--- src/rtl/hadamard16_seq_if.sv ---
// -----------------------------------------------------------------------------
// hadamard16_seq_if
// Signal bundle between the frame sequencer, its sample source, its result
// consumer and the 16-point Hadamard core placed beside it.
//
// Signals:
//   s_valid/s_ready/s_data/s_last : serial input sample stream (s_last marks x15)
//   m_valid/m_ready/m_data/m_last : serial output result stream (m_last marks y15)
//   core_start                    : enable for the Hadamard core pipeline
//   core_x                        : parallel frame to the core, x_i at [W*i +: W]
//   core_y                        : parallel results from the core, y_i at [W*i +: W]
//   frame_err                     : one-cycle pulse on a framing error
//   busy                          : sequencer not idle or input buffer non-empty
//
// Modports:
//   slave  : the sequencer itself
//   master : the environment (source, sink and core)
// -----------------------------------------------------------------------------
interface hadamard16_seq_if #(
  parameter int W = 9,
  parameter int N = 16
);
  logic           s_valid;
  logic           s_ready;
  logic [W-1:0]   s_data;
  logic           s_last;

  logic           m_valid;
  logic           m_ready;
  logic [W-1:0]   m_data;
  logic           m_last;

  logic           core_start;
  logic [N*W-1:0] core_x;
  logic [N*W-1:0] core_y;

  logic           frame_err;
  logic           busy;

  modport slave (
    input  s_valid, s_data, s_last, m_ready, core_y,
    output s_ready, m_valid, m_data, m_last, core_start, core_x, frame_err, busy
  );

  modport master (
    output s_valid, s_data, s_last, m_ready, core_y,
    input  s_ready, m_valid, m_data, m_last, core_start, core_x, frame_err, busy
  );
endinterface

--- src/rtl/hadamard16_seq.sv ---
// -----------------------------------------------------------------------------
// hadamard16_seq
// Frame sequencer for the 16-point Hadamard core. Gathers 16 serial signed
// samples into an input buffer, holds them on core_x while the core is enabled
// for LAT cycles, copies the 16 core results into an output buffer and streams
// them out serially with valid/ready flow control. The next frame may load
// while the previous one drains.
//
// Ports:
//   clk   : rising-edge clock
//   rst_n : asynchronous active-low reset
//   bus   : hadamard16_seq_if.slave (sample stream in, result stream out,
//           core_start/core_x/core_y to the core, frame_err, busy)
//
// Parameters:
//   W   : sample width (signed two's complement), must match the core
//   N   : samples per frame (16 for this core)
//   LAT : core latency in enabled cycles (cycles core_start is held high)
// -----------------------------------------------------------------------------
module hadamard16_seq #(
  parameter int W   = 9,
  parameter int N   = 16,
  parameter int LAT = 4
) (
  input  logic           clk,
  input  logic           rst_n,
  hadamard16_seq_if.slave bus
);

  localparam int CNT_W = $clog2(N + 1);
  localparam int IDX_W = $clog2(N);
  localparam int RUN_W = (LAT > 1) ? $clog2(LAT) : 1;

  localparam logic [CNT_W-1:0] CNT_LAST = CNT_W'(N - 1);
  localparam logic [CNT_W-1:0] CNT_FULL = CNT_W'(N);
  localparam logic [IDX_W-1:0] IDX_LAST = IDX_W'(N - 1);
  localparam logic [RUN_W-1:0] RUN_LAST = RUN_W'(LAT - 1);

  typedef enum logic [1:0] {
    IDLE  = 2'd0,
    RUN   = 2'd1,
    CAP   = 2'd2,
    DRAIN = 2'd3
  } state_e;

  state_e           state_q, state_d;
  logic [CNT_W-1:0] in_cnt_q, in_cnt_d;
  logic [IDX_W-1:0] out_idx_q, out_idx_d;
  logic [RUN_W-1:0] run_cnt_q, run_cnt_d;
  logic             s_ready_q, s_ready_d;
  logic             frame_err_q;

  logic [W-1:0]     in_buf_q  [N];
  logic [W-1:0]     out_buf_q [N];
  logic [N*W-1:0]   core_x_w;

  logic             s_fire;
  logic             s_slot_last;
  logic             s_err;
  logic             s_ok;
  logic             m_fire;

  // Input handshake decode. A framing error is any mismatch between s_last
  // and the slot being written: the sample is swallowed and the frame dropped.
  assign s_fire      = bus.s_valid & s_ready_q;
  assign s_slot_last = (in_cnt_q == CNT_LAST);
  assign s_err       = s_fire & (bus.s_last ^ s_slot_last);
  assign s_ok        = s_fire & ~s_err;
  assign m_fire      = (state_q == DRAIN) & bus.m_ready;

  // ---------------------------------------------------------------------------
  // FSM: state register
  // ---------------------------------------------------------------------------
  always_ff @(posedge clk or negedge rst_n) begin
    if (!rst_n) begin
      state_q <= IDLE;
    end else begin
      state_q <= state_d;
    end
  end

  // ---------------------------------------------------------------------------
  // FSM: next-state logic
  // ---------------------------------------------------------------------------
  always_comb begin
    state_d = state_q;
    unique case (state_q)
      IDLE: begin
        if (s_ok && s_slot_last) state_d = RUN;
      end
      RUN: begin
        if (run_cnt_q == RUN_LAST) state_d = CAP;
      end
      CAP: begin
        state_d = DRAIN;
      end
      DRAIN: begin
        // A frame that completed during the drain (or on this very cycle)
        // goes straight into the core after y15 leaves.
        if (m_fire && (out_idx_q == IDX_LAST)) begin
          state_d = (in_cnt_d == CNT_FULL) ? RUN : IDLE;
        end
      end
      default: state_d = IDLE;
    endcase
  end

  // ---------------------------------------------------------------------------
  // FSM: outputs
  // ---------------------------------------------------------------------------
  always_comb begin
    bus.core_start = (state_q == RUN);
    bus.m_valid    = (state_q == DRAIN);
    bus.m_last     = (state_q == DRAIN) && (out_idx_q == IDX_LAST);
    bus.m_data     = out_buf_q[out_idx_q];
  end

  assign bus.s_ready   = s_ready_q;
  assign bus.frame_err = frame_err_q;
  assign bus.busy      = (state_q != IDLE) || (in_cnt_q != '0);

  // ---------------------------------------------------------------------------
  // Counters and s_ready next-state
  // ---------------------------------------------------------------------------
  always_comb begin
    in_cnt_d = in_cnt_q;
    if ((state_q == CAP) || s_err) begin
      in_cnt_d = '0;
    end else if (s_ok) begin
      in_cnt_d = in_cnt_q + CNT_W'(1);
    end

    out_idx_d = out_idx_q;
    if (m_fire) begin
      out_idx_d = (out_idx_q == IDX_LAST) ? '0 : out_idx_q + IDX_W'(1);
    end

    run_cnt_d = '0;
    if ((state_q == RUN) && (run_cnt_q != RUN_LAST)) begin
      run_cnt_d = run_cnt_q + RUN_W'(1);
    end

    // Registered ready looks at the coming state so core_x is frozen for the
    // whole of RUN and CAP, and a full buffer stalls the source.
    s_ready_d = ((state_d == IDLE) || (state_d == DRAIN)) && (in_cnt_d < CNT_FULL);
  end

  always_ff @(posedge clk or negedge rst_n) begin
    if (!rst_n) begin
      in_cnt_q    <= '0;
      out_idx_q   <= '0;
      run_cnt_q   <= '0;
      s_ready_q   <= 1'b0;
      frame_err_q <= 1'b0;
    end else begin
      in_cnt_q    <= in_cnt_d;
      out_idx_q   <= out_idx_d;
      run_cnt_q   <= run_cnt_d;
      s_ready_q   <= s_ready_d;
      frame_err_q <= s_err;
    end
  end

  // ---------------------------------------------------------------------------
  // Frame buffers
  // ---------------------------------------------------------------------------
  always_ff @(posedge clk or negedge rst_n) begin
    if (!rst_n) begin
      for (int i = 0; i < N; i++) begin
        in_buf_q[i]  <= '0;
        out_buf_q[i] <= '0;
      end
    end else begin
      // s_ok only occurs with in_cnt_q below N, so the low bits address a slot.
      if (s_ok) begin
        in_buf_q[in_cnt_q[IDX_W-1:0]] <= bus.s_data;
      end
      // The core holds its results once start drops, so one copy is enough.
      if (state_q == CAP) begin
        for (int i = 0; i < N; i++) begin
          out_buf_q[i] <= bus.core_y[W*i +: W];
        end
      end
    end
  end

  for (genvar gi = 0; gi < N; gi++) begin : g_core_x
    assign core_x_w[W*gi +: W] = in_buf_q[gi];
  end

  assign bus.core_x = core_x_w;

endmodule
--- src/flat_wrapper.sv ---
// flat-port wrapper written by rule: the top's interface ports become plain ports
module hadamard16_seq_flat 
#(
  parameter int W   = 9,
  parameter int N   = 16,
  parameter int LAT = 4
)
  (clk, rst_n, bus_s_valid, bus_s_data, bus_s_last, bus_m_ready, bus_core_y, bus_s_ready, bus_m_valid, bus_m_data, bus_m_last, bus_core_start, bus_core_x, bus_frame_err, bus_busy);
  hadamard16_seq_if #(.W(W), .N(N)) bus_i ();
  input  logic clk;
  input  logic rst_n;
  input wire logic [$bits(bus_i.s_valid)-1:0] bus_s_valid;
  input wire logic [$bits(bus_i.s_data)-1:0] bus_s_data;
  input wire logic [$bits(bus_i.s_last)-1:0] bus_s_last;
  input wire logic [$bits(bus_i.m_ready)-1:0] bus_m_ready;
  input wire logic [$bits(bus_i.core_y)-1:0] bus_core_y;
  output wire logic [$bits(bus_i.s_ready)-1:0] bus_s_ready;
  output wire logic [$bits(bus_i.m_valid)-1:0] bus_m_valid;
  output wire logic [$bits(bus_i.m_data)-1:0] bus_m_data;
  output wire logic [$bits(bus_i.m_last)-1:0] bus_m_last;
  output wire logic [$bits(bus_i.core_start)-1:0] bus_core_start;
  output wire logic [$bits(bus_i.core_x)-1:0] bus_core_x;
  output wire logic [$bits(bus_i.frame_err)-1:0] bus_frame_err;
  output wire logic [$bits(bus_i.busy)-1:0] bus_busy;
  assign bus_i.s_valid = bus_s_valid;
  assign bus_i.s_data = bus_s_data;
  assign bus_i.s_last = bus_s_last;
  assign bus_i.m_ready = bus_m_ready;
  assign bus_i.core_y = bus_core_y;
  assign bus_s_ready = bus_i.s_ready;
  assign bus_m_valid = bus_i.m_valid;
  assign bus_m_data = bus_i.m_data;
  assign bus_m_last = bus_i.m_last;
  assign bus_core_start = bus_i.core_start;
  assign bus_core_x = bus_i.core_x;
  assign bus_frame_err = bus_i.frame_err;
  assign bus_busy = bus_i.busy;
  hadamard16_seq #(.W(W), .N(N), .LAT(LAT)) u_core (.clk(clk), .rst_n(rst_n), .bus(bus_i));
endmodule
--- config.mk ---
export PLATFORM = asap7
export DESIGN_NAME = hadamard16_seq_flat
export DESIGN_NICKNAME = d
export VERILOG_FILES = /design/src/rtl/hadamard16_seq_if.sv /design/src/rtl/hadamard16_seq.sv /design/src/flat_wrapper.sv
export SDC_FILE = /design/constraint.sdc
export NUM_CORES = 1
export LEC_CHECK = 0
export BUFFER_PORTS_ARGS = -buffer_cell BUFx4_ASAP7_75t_R
export CAP_MARGIN = 20
export CORE_MARGIN = 1.2
export CORE_UTILIZATION = 50
export CORNER = WC
export CTS_CLUSTER_SIZE = 20
export DETAILED_ROUTE_END_ITERATION = 7
export GPL_ROUTABILITY_DRIVEN = 0
export PLACE_DENSITY = 0.74
export SYNTH_ARGS = -nofsm -noshare
export SYNTH_HDL_FRONTEND = slang
export SYNTH_SLANG_ARGS = --single-unit
--- constraint.sdc ---
# times in ps, capacitances in fF
create_clock -name clk -period 590 [get_ports clk]
set_clock_uncertainty 10 [all_clocks]
set_input_delay 118 -clock clk [delete_from_list [all_inputs] [get_ports clk]]
set_output_delay 118 -clock clk [all_outputs]
set_load 0.5 [all_outputs]
; ---- Yosys cells after proc, flatten, opt, wreduce, memory -nomap -nowiden
; Index checks and enable logic that the tools add are counted.
[totals]
regBits = 303
input_bits = 158
out_inout_bits = 159
word_cells = 90
[classes]
n_addsub = 3
magnitude_cmp = 4
eq_ne = 9
muxes = 15
bitwise_logic = 8
n_reduce_logical = 13
[ops]
columns = operator, n
row1 = 144-bit bitwise mux, 1
row2 = 9-bit binary-select mux with 4-bit select, 1
row3 = 9-bit demux with 4-bit select, 1
row4 = 9-bit two-way mux, 3
row5 = 5-bit >= comparator (second input constant), 2
row6 = 5-bit two-way mux, 2
row7 = 4-bit inverter with 5-bit output, 2
row8 = 2-bit equality test (second input constant), 4
row9 = 2-bit two-way mux, 4
row10 = 2-bit one-hot mux with 4 select lines, 1
row11 = 1-bit logical AND, 6
row12 = 5-bit by 1-bit adder with 5-bit output (second input constant), 1
row13 = 5-bit by 4-bit equality test with 1-bit output (second input constant), 1
row14 = 5-bit equality test (second input constant), 1
row15 = 5-bit by 1-bit < comparator with 1-bit output (second input constant), 1
row16 = 5-bit < comparator (second input constant), 1
row17 = 5-bit nonzero test, 1
row18 = 4-bit by 1-bit adder with 4-bit output (second input constant), 1
row19 = 1-bit AND, 4
row20 = 4-bit equality test (second input constant), 1
row21 = 2-bit zero test, 2
row22 = 4-bit two-way mux, 1
row23 = 1-bit logical OR, 3
row24 = 2-bit by 1-bit adder with 2-bit output (second input constant), 1
row25 = other kinds (6), 6

; ---- Longest topological paths before layout
; Gate-level depths: netlist (run 1).
[depth]
depth_word = 14
mapped_depth = 9

; ---- Least setup slack after synthesis (run 1)
; No wires, ideal clock.
[synth_path]
kind = reg2out
start = reg u_core.out_idx_q[0]
end = out bus_m_data[3]
t_arrival_ps = 361.7
setup_slack_ps = 100.3
stages_incl_launch_ff = 7
path_cell_list = DFFASRHQNx1 BUFx2 BUFx3 BUFx2 OA211x2 OR3x1 AND3x1
[synth_via]
elab_chain_len = 4
[synth_rtl]
columns = element, line
row1 = "start, declared", hadamard16_seq.sv:48  ; logic [IDX_W-1:0] out_idx_q, out_idx_d;
row2 = "start signal, assigned", hadamard16_seq.sv:157  ; out_idx_q <= out_idx_d;
row3 = 4-bit inverter with 5-bit output (implied by the code), hadamard16_seq.sv:115  ; bus.m_data = out_buf_q[out_idx_q];
row4 = 9-bit binary-select mux with 4-bit select, hadamard16_seq.sv:115
row5 = 9-bit two-way mux (implied by the code) (2 in series), hadamard16_seq.sv:115
row6 = "end, declared", flat_wrapper.sv:19  ; output wire logic [$bits(bus_i.m_data)-1:0] bus_m_data;
; Every way passes these cells. The select of a mux whose other input is x is not followed.

; ---- Worst setup path in the final report (run 1)
[layout_path]
start = reg u_core.out_idx_q[0]
end = out bus_m_data[8]
; Same word-level chain as after synthesis.

==> results of run 1 <==
[worst paths after layout]
kind                       slack (ps)  cells after the start                    end                  start
max                               -98                      8          bus_m_data[8]    u_core.out_idx_q[0]
min                                17                      3   u_core.bus.frame_err             bus_s_last
max reg2reg                        50                      6      u_core.state_q[0]     u_core.in_cnt_q[0]
min reg2reg                        92                      2  u_core.out_buf_q[111]  u_core.out_buf_q[111]
max in group asynchronous         405                      5   u_core.bus.frame_err                  rst_n
min in group asynchronous          32                      4     u_core.in_cnt_q[3]                  rst_n
[routing by layer]
metal	up-vias	GRT usage	share of wire	wire (um)
M1	5936	-	-	-
M2	9071	0.300	0.35	2000
M3	1370	0.233	0.47	2660
M4	267	0.0348	0.13	723
M5	2	0.0309	0.044	245
M6	0	0	0.00018	1
M7	-	0	0	0
[flip-flops by register name, indices dropped and copies added, names as in the netlist]
| register | cells |
|---|---|
| u_core.bus.core_x | 144 |
| u_core.bus.frame_err | 1 |
| u_core.bus.s_ready | 1 |
| u_core.in_cnt_q | 5 |
| u_core.out_buf_q | 144 |
| u_core.out_idx_q | 4 |
| u_core.run_cnt_q | 2 |
| u_core.state_q | 2 |
[logic make-up after synthesis]
logic type / synth area share
DFF: 0.530
other: 0.000202
buffers and inverters: 0.0997
and+or+nand+nor: 0.186
AOI/OAI and AO/OA: 0.181
xor gates and xnor gates: 0.00296
[worst reg2reg max path, stage by stage, from the launching register on]
cell and delay [ps]:
DFFASRHQNx1 103, BUFx2 61, OR4x1 86, OR4x1 116, INVx3 62, AO221x1 50
AO21x2 25
[power by group]
part / total (W) / leakage (nW) / switching, W / internal [W]
logic: 0.00111 / 1840 / 0.000490 / 0.000616
registers: 0.000846 / 748 / 0.000129 / 0.000717
clock network: 0.000426 / 192 / 0.000171 / 0.000255
total: 0.00238 / 2780 / 0.000790 / 0.00159
[cells in the final DEF, fill, tap and decap left out, types with 12 or more instances in the layout]
master	count
AND2x2	14
AND3x1	87
AND4x1	12
AO21x1	253
AO21x2	13
BUFx12f	12
BUFx2	109
BUFx4	313
BUFx8	44
DFFASRHQNx1	303
INVx1	230
NAND2x1	121
NOR2x1	158
OA211x2	69
OA21x2	59
OR3x1	25
TIEHIx1	303
[layout make-up]
class | count | area share
sequential | 303 | 0.410
multi-input combinational | 860 | 0.287
timing repair buffer | 454 | 0.165
tie | 303 | 0.0473
inverter | 235 | 0.0373
clock buffer | 67 | 0.0364
tap | 152 | 0.0158
clock inverter | 4 | 0.00104
timing repair inverter | 1 | 0.000208
[timing repair]
item                                   CTS  global route
setup buffers                            7             4
hold buffers                            74             2
endpoints found under the hold margin  133             3
setup endpoints to repair               11            11
gates cloned                             1            12
pin swaps                                0            19
[through the flow]
| stage | hold WS [ps] | worst slack (ps) | instances |
|---|---|---|---|
| after global routing | 4.06 | -123 | 2379 |
| after CTS | 0.497 | -104 | 2361 |
| final | 17.0 | -97.9 | 2379 |
| after global placement | 91.9 | 44.9 | 2208 |
| after detailed placement | 92.0 | 36.4 | 2208 |
| after floorplan | 79.8 | 100 | 1814 |
==> summary.txt, run 1 <==
Route
  – Wire per inst: roughly 2.4 um
  – TritonRoute pass-1 iters: 4
  – Final wirelength: ~5600 um
  – DR DRC count: 0
  – Via Count: 16.6k
  – ANT nets after route: 0
  – DR vias/cell: ~7.0
  – Iter 0 DRT Violations: around 450

Final layout
  – P&R area growth vs syn: 29.3%
  – N_diodes: 0
  – FF/Latch Area: 115 um^2
  – Nets: 2,355
  – FILL cells: approximately 2.2k
  – Area occupied by multi-input gates: ~80 um^2
  – Fin area: 280 um^2
  – Layout cell share with drive strength beyond 1: 0.320
  – Core Util, Final: 0.659

Floorplan
  – Full die area: about 540 um^2
  – Row count: 76
  – Core area: 426 um^2
  – Initial core utilization: 0.509
  – Die W: 23.2 um
  – Num ports: ~320
  – DIE HEIGHT: approximately 23 um

Place
  – Placed Area: ~260 um^2
  – PortBufs: roughly 320
  – DP Wirelength: ~4000 um

Timing
  – Worst Tran Pin Value: 240 ps
  – Unrepaired setup endpoints after global routing: true
  – Final Max Tran Viols: 0
  – Setup violators final: 9
  – Final Worst Setup Slack: -97.9 ps
  – Tcrit/Tclk final: 1.17
  – Fin crit period: about 700 ps
  – Fmax: 1450 MHz
  – Fin Setup TNS: -823 ps
  – Final hold violations: 0
  – Slew headroom: 0.249

Worst setup path
  – Buf+Inv Stages, Crit Path: 4
  – Critical-path top delay cell: DFFASRHQNx1
  – CP Cell Sequence: BUFx6f, BUFx12f, BUFx4f, OA211x2, OR3x1, AO21x1, AND3x1, BUFx4
  – Worst Path Arrival: ~560 ps
  – Worst Setup Start Kind: flop
  – Crit Path Category: flop to output port
  – CP max stage delay: 94 ps
  – Worst path required time: around 460 ps
  – Worst Path Max Fanout: 16
  – Critical path's top delay family: buffers and inverters
  – Crit end category: output port

Global route
  – Congestion Overflow GR: 0
  – Global-route wire length before repair: between 8000 and 9000 um
  – Largest net degree at the start of global routing: 79
  – Vias in the first global route: ~15k
  – GR Util All Layers: 0.121

Hold path
  – Hold/Removal Path Class: primary input to flop

Run status
  – Failing checks: setup timing
  – Status: complete, but fails checks

Yosys
  – Avg Cell Area, Syn: 0.143 um^2
  – Mapped Area: approximately 220 um^2
  – Top-area cell type share of the netlist area: 0.530
  – Synth cell count leaders: DFFASRHQNx1, AO21x1, INVx1
  – Most common cell in the synthesized netlist: DFFASRHQNx1
  – Synth Warn #: 1
  – Yosys cell types: 37
  – Async set or reset register ratio after synthesis: 1.00
  – Main synth FF type: DFFASRHQNx1
  – Mapped Cells: approximately 1.5k
  – Post-synth top area cell: DFFASRHQNx1
  – Synthesized flop and latch total: ~300
  – Post-synthesis sequential area ratio: 0.530
  – Synth top area cells: DFFASRHQNx1, AO21x1, NOR2x1

Clock tree
  – Clock Latency Late Sink: between 100 and 150 ps
  – Clock transition at path regs: 24 ps
  – # clock sinks: about 300
  – Max clock buf depth: 3
  – Clock root buffer: BUFx4
  – CTS tree: built
  – CTS buffer count: 39
  – H-tree depth: 2

Pwr
  – Pwr/cell area: about 8500 nW/um^2
  – Worst VDD drop: a little over 0.003 V
  – Tot Pwr: 0.00238 W
  – Leakage: approximately 2800 nW

Job
  – Max_cap viols: 0
(Power assumes the default switching activity.)
==> run 2: changes to the inputs <==
- CORE_MARGIN: 1.2 -> 1.5
==> summary.txt, run 2 (synthesized netlist as in run 1, its figures left out) <==
Run status
  – Failing checks: setup timing (unchanged)
  – Status: complete, but fails checks (unchanged)

Floorplan
  – Initial core utilization: 0.508 (was 0.509)
  – DIE HEIGHT: 23.8 um (was 23.2 um)
  – Num ports: 317 (unchanged)
  – Die W: 23.8 um (was 23.2 um)
  – Full die area: 567 um^2 (was 539 um^2)
  – Core area: 427 um^2 (was 426 um^2)
  – Row count: 76 (unchanged)

Place
  – PortBufs: 316 (unchanged)
  – Dpl ws: 29.3 ps (was 36.4 ps)
  – DP Wirelength: 4090 um (was 3980 um)

Global route
  – Vias in the first global route: 14.7k (was 14.8k)
  – GR Util All Layers: 0.117 (was 0.121)
  – Global-route wire length before repair: 8400 um (was 8310 um)
  – Congestion Overflow GR: 0 (unchanged)
  – Largest net degree at the start of global routing: 69 (was 79)

Clock tree
  – Max clock buf depth: 3 (unchanged)
  – CTS buffer count: 39 (unchanged)
  – Clock transition at path regs: 22 ps (was 24 ps)
  – # clock sinks: 303 (unchanged)
  – H-tree depth: 2 (unchanged)
  – Clock Latency Late Sink: 148 ps (about the same)
  – CTS tree: built (unchanged)
  – Clock root buffer: BUFx4 (unchanged)

Pwr
  – Worst VDD drop: 0.00393 V (was 0.00303 V)
  – Leakage: 2750 nW (was 2780 nW)
  – Pwr/cell area: 8400 nW/um^2 (was 8490 nW/um^2)

Worst setup path
  – Worst path required time: 462 ps (about the same)
  – Worst Setup Start Kind: flop (unchanged)
  – Worst Path Max Fanout: 7 (was 16)
  – Worst path most repeated cell: BUFx12f
  – Origin of the worst setup path: u_core.out_idx_q[0] (unchanged)
  – Crit Path Category: flop to output port (unchanged)
  – Critical-path top delay cell: DFFASRHQNx1 (unchanged)
  – CP max stage delay: 86 ps (was 94 ps)
  – Crit end category: output port (unchanged)
  – CP Cell Sequence: BUFx6f, BUFx12f, BUFx12f, NAND2x2, OA211x2, OR3x1, AND3x1, AO21x1, BUFx4f (was BUFx6f, BUFx12f, BUFx4f, OA211x2, OR3x1, AO21x1, AND3x1, BUFx4)
  – Worst Path Arrival: 557 ps (was 560 ps)
  – RR Startpoint: u_core.in_cnt_q[0] (unchanged)

Final layout
  – Most frequent cells in the layout: BUFx4, DFFASRHQNx1, TIEHIx1 (unchanged)
  – Nets: 2,355 (unchanged)
  – Layout cell share with drive strength beyond 1: 0.317 (was 0.320)
  – Most common cell after layout, fill and taps aside: BUFx4 (unchanged)
  – N_diodes: 0 (unchanged)
  – P&R area growth vs syn: 28.8% (was 29.3%)

Job
  – Max_cap viols: 0 (unchanged)

Route
  – M4 routed WL: 784 um (was 723 um)
  – Final wirelength: 5680 um (was 5630 um)
  – Wire length on M3: 2640 um (was 2660 um)
  – Wire per inst: 2.40 um (was 2.37 um)
  – Iter 0 DRT Violations: 565 (was 447)
  – M2 Wirelength: 1940 um (was 2000 um)
  – DR DRC count: 0 (unchanged)
  – TritonRoute pass-1 iters: 4 (unchanged)
  – DR vias/cell: 6.98 (was 7.00)
  – ANT nets after route: 0 (unchanged)
  – Via Count: 16.6k (about the same)

Timing
  – Final Worst Setup Slack: -94.8 ps (was -97.9 ps)
  – Slew headroom: 0.280 (was 0.249)
  – WHS: 11.7 ps (was 17.0 ps)
  – Unrepaired setup endpoints after global routing: true (unchanged)
  – Tcrit/Tclk final: 1.16 (was 1.17)
  – Setup violators final: 9 (unchanged)
  – Worst Tran Pin Value: 230 ps (was 240 ps)
  – Fin crit period: 685 ps (was 688 ps)
  – Final Max Tran Viols: 0 (unchanged)
  – Fmax: 1460 MHz (was 1450 MHz)
  – Final hold violations: 0 (unchanged)

Hold path
  – Hold/Removal Path Class: primary input to asynchronous set/reset pin (was primary input to flop)
run 2: changes by cell type in the layout (fill, tap and decap cells not counted), sizes merged:
cell / change
BUF: -4
INV: -2
run 2: repair_timing:
action | in CTS | in global routing
endpoints found under the setup margin | 11 | 10
cloned | 5 | 10
pin swaps | 0 | 21
hold buffers | 71 | 4
setup buffers | 5 | 6
hold endpoints to repair | 147 | 4
run 2: path summary, 6_finish.rpt:
path	end	slack [ps]	cells after the start
setup / recovery	bus_m_data[6]	-95	9
hold / removal	u_core.bus.core_x[63]	12	3
setup reg to reg	u_core.bus.core_x[32]	77	6
hold reg to reg	u_core.out_buf_q[110]	93	2
max in group asynchronous	u_core.out_buf_q[24]	402	4
min in group clk	u_core.bus.frame_err	17	3
run 2: stage by stage:
stage	area [um^2]	utilization	TNS, ps	instances	power [W]
6_report	279	0.654	-812	2373	0.00234
5_1_grt	279	0.654	-1060	2373	0.00242
3_5_place_dp	259	0.607	0	2208	0.00187
4_1_cts	275	0.645	-958	2354	0.00228
2_1_floorplan	230	-	0	1814	0.00159
3_3_place_gp	259	0.607	0	2208	0.00186
run 2: critical path: cells and delay by family, from the launching register on:
family | cells | cell delay, ps
simple gates | 3 | 85
buf+inv | 4 | 135
compound gates | 2 | 96
flops | 1 | 86
run 2: area by class of cell:
class	count	area, um^2
Timing Repair Buffer	455	46.8
Clock inverter	3	0.219
Multi-Input combinational cell	860	80.4
Sequential cell	303	115
Tap cell	152	4.43
Tie cell	303	13.3
Fill cell	2285	148
Inverter	235	10.4
Clock buffer	62	8.68
run 2: where the power goes:
part / switching (W) / total (W) / internal (W)
registers: 0.000131 / 0.000849 / 0.000717
clock network: 0.000165 / 0.000377 / 0.000211
logic: 0.000490 / 0.00112 / 0.000625
total: 0.000787 / 0.00234 / 0.00155
run 2: metal layers:
metal	track usage	vias up
M7	0	-
M6	0	0
M5	0.0385	2
M4	0.0399	285
M3	0.223	1421
M2	0.279	8933
M1	-	5930
==> run 3: changes to the inputs <==
- CORE_UTILIZATION: 50 -> 57
- PLACE_DENSITY: 0.74 -> 0.83
==> summary.txt, run 3 (synthesized netlist as in run 1, its figures left out) <==
Run status
  – Status: complete, but fails checks (unchanged)
  – Failing checks: setup timing (unchanged)

Worst setup path
  – CP Cell Sequence: BUFx10, BUFx4f, NAND2x1, OA211x2, OR3x1, AND3x1, AO21x1, BUFx4 (was BUFx6f, BUFx12f, BUFx12f, NAND2x2, OA211x2, OR3x1, AND3x1, AO21x1, BUFx4f)
  – Critical-path top delay cell: DFFASRHQNx1 (unchanged)
  – Worst Path Arrival: 559 ps (was 557 ps)
  – Worst Path Max Fanout: 11 (was 7)
  – Worst Setup Start Kind: flop (unchanged)
  – Crit Path Category: flop to output port (unchanged)
  – Worst path required time: 462 ps (about the same)
  – Crit end category: output port (unchanged)
  – CP max stage delay: 94 ps (was 86 ps)
  – R2r worst-path depth: 6 (unchanged)
  – Reg-to-reg endpoint: u_core.state_q[0] (was u_core.bus.core_x[32])
  – R2R Setup Slk: 68 ps (was 77 ps)
  – RR Startpoint: u_core.in_cnt_q[0] (unchanged)

Timing
  – Setup violators final: 9 (unchanged)
  – Tcrit/Tclk final: 1.16 (about the same)
  – Final Max Tran Viols: 0 (unchanged)
  – Worst Tran Pin Value: 246 ps (was 230 ps)
  – Fmax: 1460 MHz (about the same)
  – Slew headroom: 0.231 (was 0.280)
  – Fin crit period: 687 ps (was 685 ps)
  – Final Worst Setup Slack: -96.5 ps (was -94.8 ps)
  – Unrepaired setup endpoints after global routing: true (unchanged)
  – Final hold violations: 0 (unchanged)

Final layout
  – Core Util, Final: 0.741 (was 0.654)
  – N_diodes: 0 (unchanged)
  – Non-filler cells, final: 2,350 (was 2,373)
  – Most frequent cells in the layout: BUFx4, DFFASRHQNx1, TIEHIx1 (unchanged)
  – Nets: 2,340 (was 2,355)
  – FILL cells: 1,869 (was 2,285)
  – Layout cell share with drive strength beyond 1: 0.311 (was 0.317)
  – P&R area growth vs syn: 27.4% (was 28.8%)
  – Most common cell after layout, fill and taps aside: BUFx4 (unchanged)

Global route
  – Congestion Overflow GR: 0 (unchanged)
  – Global-route wire length before repair: 8320 um (was 8400 um)
  – Vias in the first global route: 14.8k (was 14.7k)
  – Largest net degree at the start of global routing: 78 (was 69)
  – GR Util All Layers: 0.129 (was 0.117)

Pwr
  – Worst VDD drop: 0.00334 V (was 0.00393 V)
  – Leakage: 2700 nW (was 2750 nW)
  – Pwr/cell area: 8360 nW/um^2 (was 8400 nW/um^2)

Clock tree
  – Clock root buffer: BUFx4 (unchanged)
  – CTS buffer count: 38 (was 39)
  – # clock sinks: 303 (unchanged)
  – H-tree depth: 2 (unchanged)
  – Clock transition at path regs: 22 ps (about the same)
  – CTS tree: built (unchanged)
  – Max clock buf depth: 3 (unchanged)
  – Clock Latency Late Sink: 143 ps (was 148 ps)

Hold path
  – Worst Hold Endpoint: u_core.out_buf_q[63]
  – Hold Path Origin: bus_core_y[72]
  – Hold/Removal Path Class: primary input to flop (was primary input to asynchronous set/reset pin)
  – Hold depth: 2

Route
  – Wire length on M3: 2670 um (was 2640 um)
  – Via Count: 16.5k (was 16.6k)
  – DR DRC count: 0 (unchanged)
  – DR vias/cell: 7.01 (was 6.98)
  – M4 routed WL: 882 um (was 784 um)
  – M2 Wirelength: 1760 um (was 1940 um)
  – Wire per inst: 2.38 um (was 2.40 um)
  – ANT nets after route: 0 (unchanged)
  – Final wirelength: 5580 um (was 5680 um)
  – Iter 0 DRT Violations: 555 (was 565)
  – TritonRoute pass-1 iters: 4 (unchanged)

Place
  – Placed Cells incl. Taps: 2,200 (was 2,208)
  – PortBufs: 316 (unchanged)
  – DP Wirelength: 4060 um (was 4090 um)
  – Dpl ws: 30.6 ps (was 29.3 ps)

Floorplan
  – Core area: 373 um^2 (was 427 um^2)
  – Die W: 22.5 um (was 23.8 um)
  – Initial core utilization: 0.581 (was 0.508)
  – Full die area: 506 um^2 (was 567 um^2)
  – DIE HEIGHT: 22.5 um (was 23.8 um)
  – Row count: 71 (was 76)
  – Num ports: 317 (unchanged)

Job
  – Max_cap viols: 0 (unchanged)
run 3: cell count changes in the layout (fill, tap and decap cells not counted):
cell	delta
BUFx10	+2
INVx4	+1
BUFx12f	-10
NAND2x1	+4
BUFx8	+4
BUFx4	+10
CKINVDCx5p33	+1
BUFx3	+2
BUFx2	-6
BUFx4f	-13
NAND2x2	-4
BUFx6f	-4
run 3: how the worst max path moves through the flow:
stage | start | to | slack [ps] | cells past startpoint
finish | u_core.out_idx_q[0] | bus_m_data[6] | -97 | 8
global route | u_core.out_idx_q[0] | bus_m_data[6] | -115 | 8
CTS | u_core.out_idx_q[0] | bus_m_data[2] | -100 | 8
detailed placement | u_core.out_idx_q[1] | bus_m_data[4] | 31 | 6
global placement | u_core.out_idx_q[1] | bus_m_data[2] | 38 | 6
floorplan | u_core.out_idx_q[0] | bus_m_data[3] | 100 | 6
run 3: through the flow:
step | total power, W | hold slack (ps) | setup TNS (ps) | area [um^2]
after global placement | 0.00185 | 91.8 | 0 | 259
after detailed placement | 0.00187 | 91.7 | 0 | 259
final | 0.00231 | 13.5 | -840 | 276
after floorplan | 0.00159 | 79.8 | 0 | 230
after global routing | 0.00238 | 0.867 | -1006 | 276
after CTS | 0.00229 | 0.769 | -857 | 272
run 3: per-layer routing:
| layer | global-route usage | part of all wire | vias to the layer above |
|---|---|---|---|
| M1 | - | - | 5902 |
| M2 | 0.299 | 0.31 | 8780 |
| M3 | 0.255 | 0.48 | 1522 |
| M4 | 0.0474 | 0.16 | 268 |
| M5 | 0.0362 | 0.048 | 5 |
| M6 | 0 | 0.0011 | 2 |
| M7 | 0 | 0 | - |
run 3: final cells by class:
cell class / count / area [um^2] / area share
clock buffer: 62 / 9.32 / 0.0337
clock inverter: 4 / 0.539 / 0.00195
sequential: 303 / 115 / 0.416
tie: 303 / 13.3 / 0.0480
timing repair inverter: 1 / 0.0729 / 0.000264
inverter: 235 / 10.5 / 0.0379
tap: 142 / 4.14 / 0.0150
multi-input combinational: 860 / 80.2 / 0.290
timing repair buffer: 440 / 43.3 / 0.157
run 3: power breakdown:
part | leakage (nW) | switching [W] | internal [W]
registers | 748 | 0.000133 | 0.000717
logic | 1780 | 0.000473 | 0.000582
clock network | 175 | 0.000167 | 0.000232
total | 2700 | 0.000773 | 0.00153
run 3: critical path: cells and delay by family, from the launching register on:
| kind | cells | cell delay [ps] |
|---|---|---|
| AND/OR/NAND/NOR | 3 | 92 |
| flip-flops | 1 | 94 |
| AO/OA/AOI/OAI | 2 | 90 |
| buffers and inverters | 3 | 133 |
run 3: timing repair:
| item | 4_1_cts | 5_1_grt |
|---|---|---|
| setup buffers | 6 | 3 |
| gates cloned | 2 | 0 |
| gates resized for setup | 18 | 5 |
| setup endpoints to repair | 11 | 10 |
| endpoints found under the hold margin | 99 | 43 |
| pin swaps | 0 | 1 |
| hold buffers | 30 | 43 |
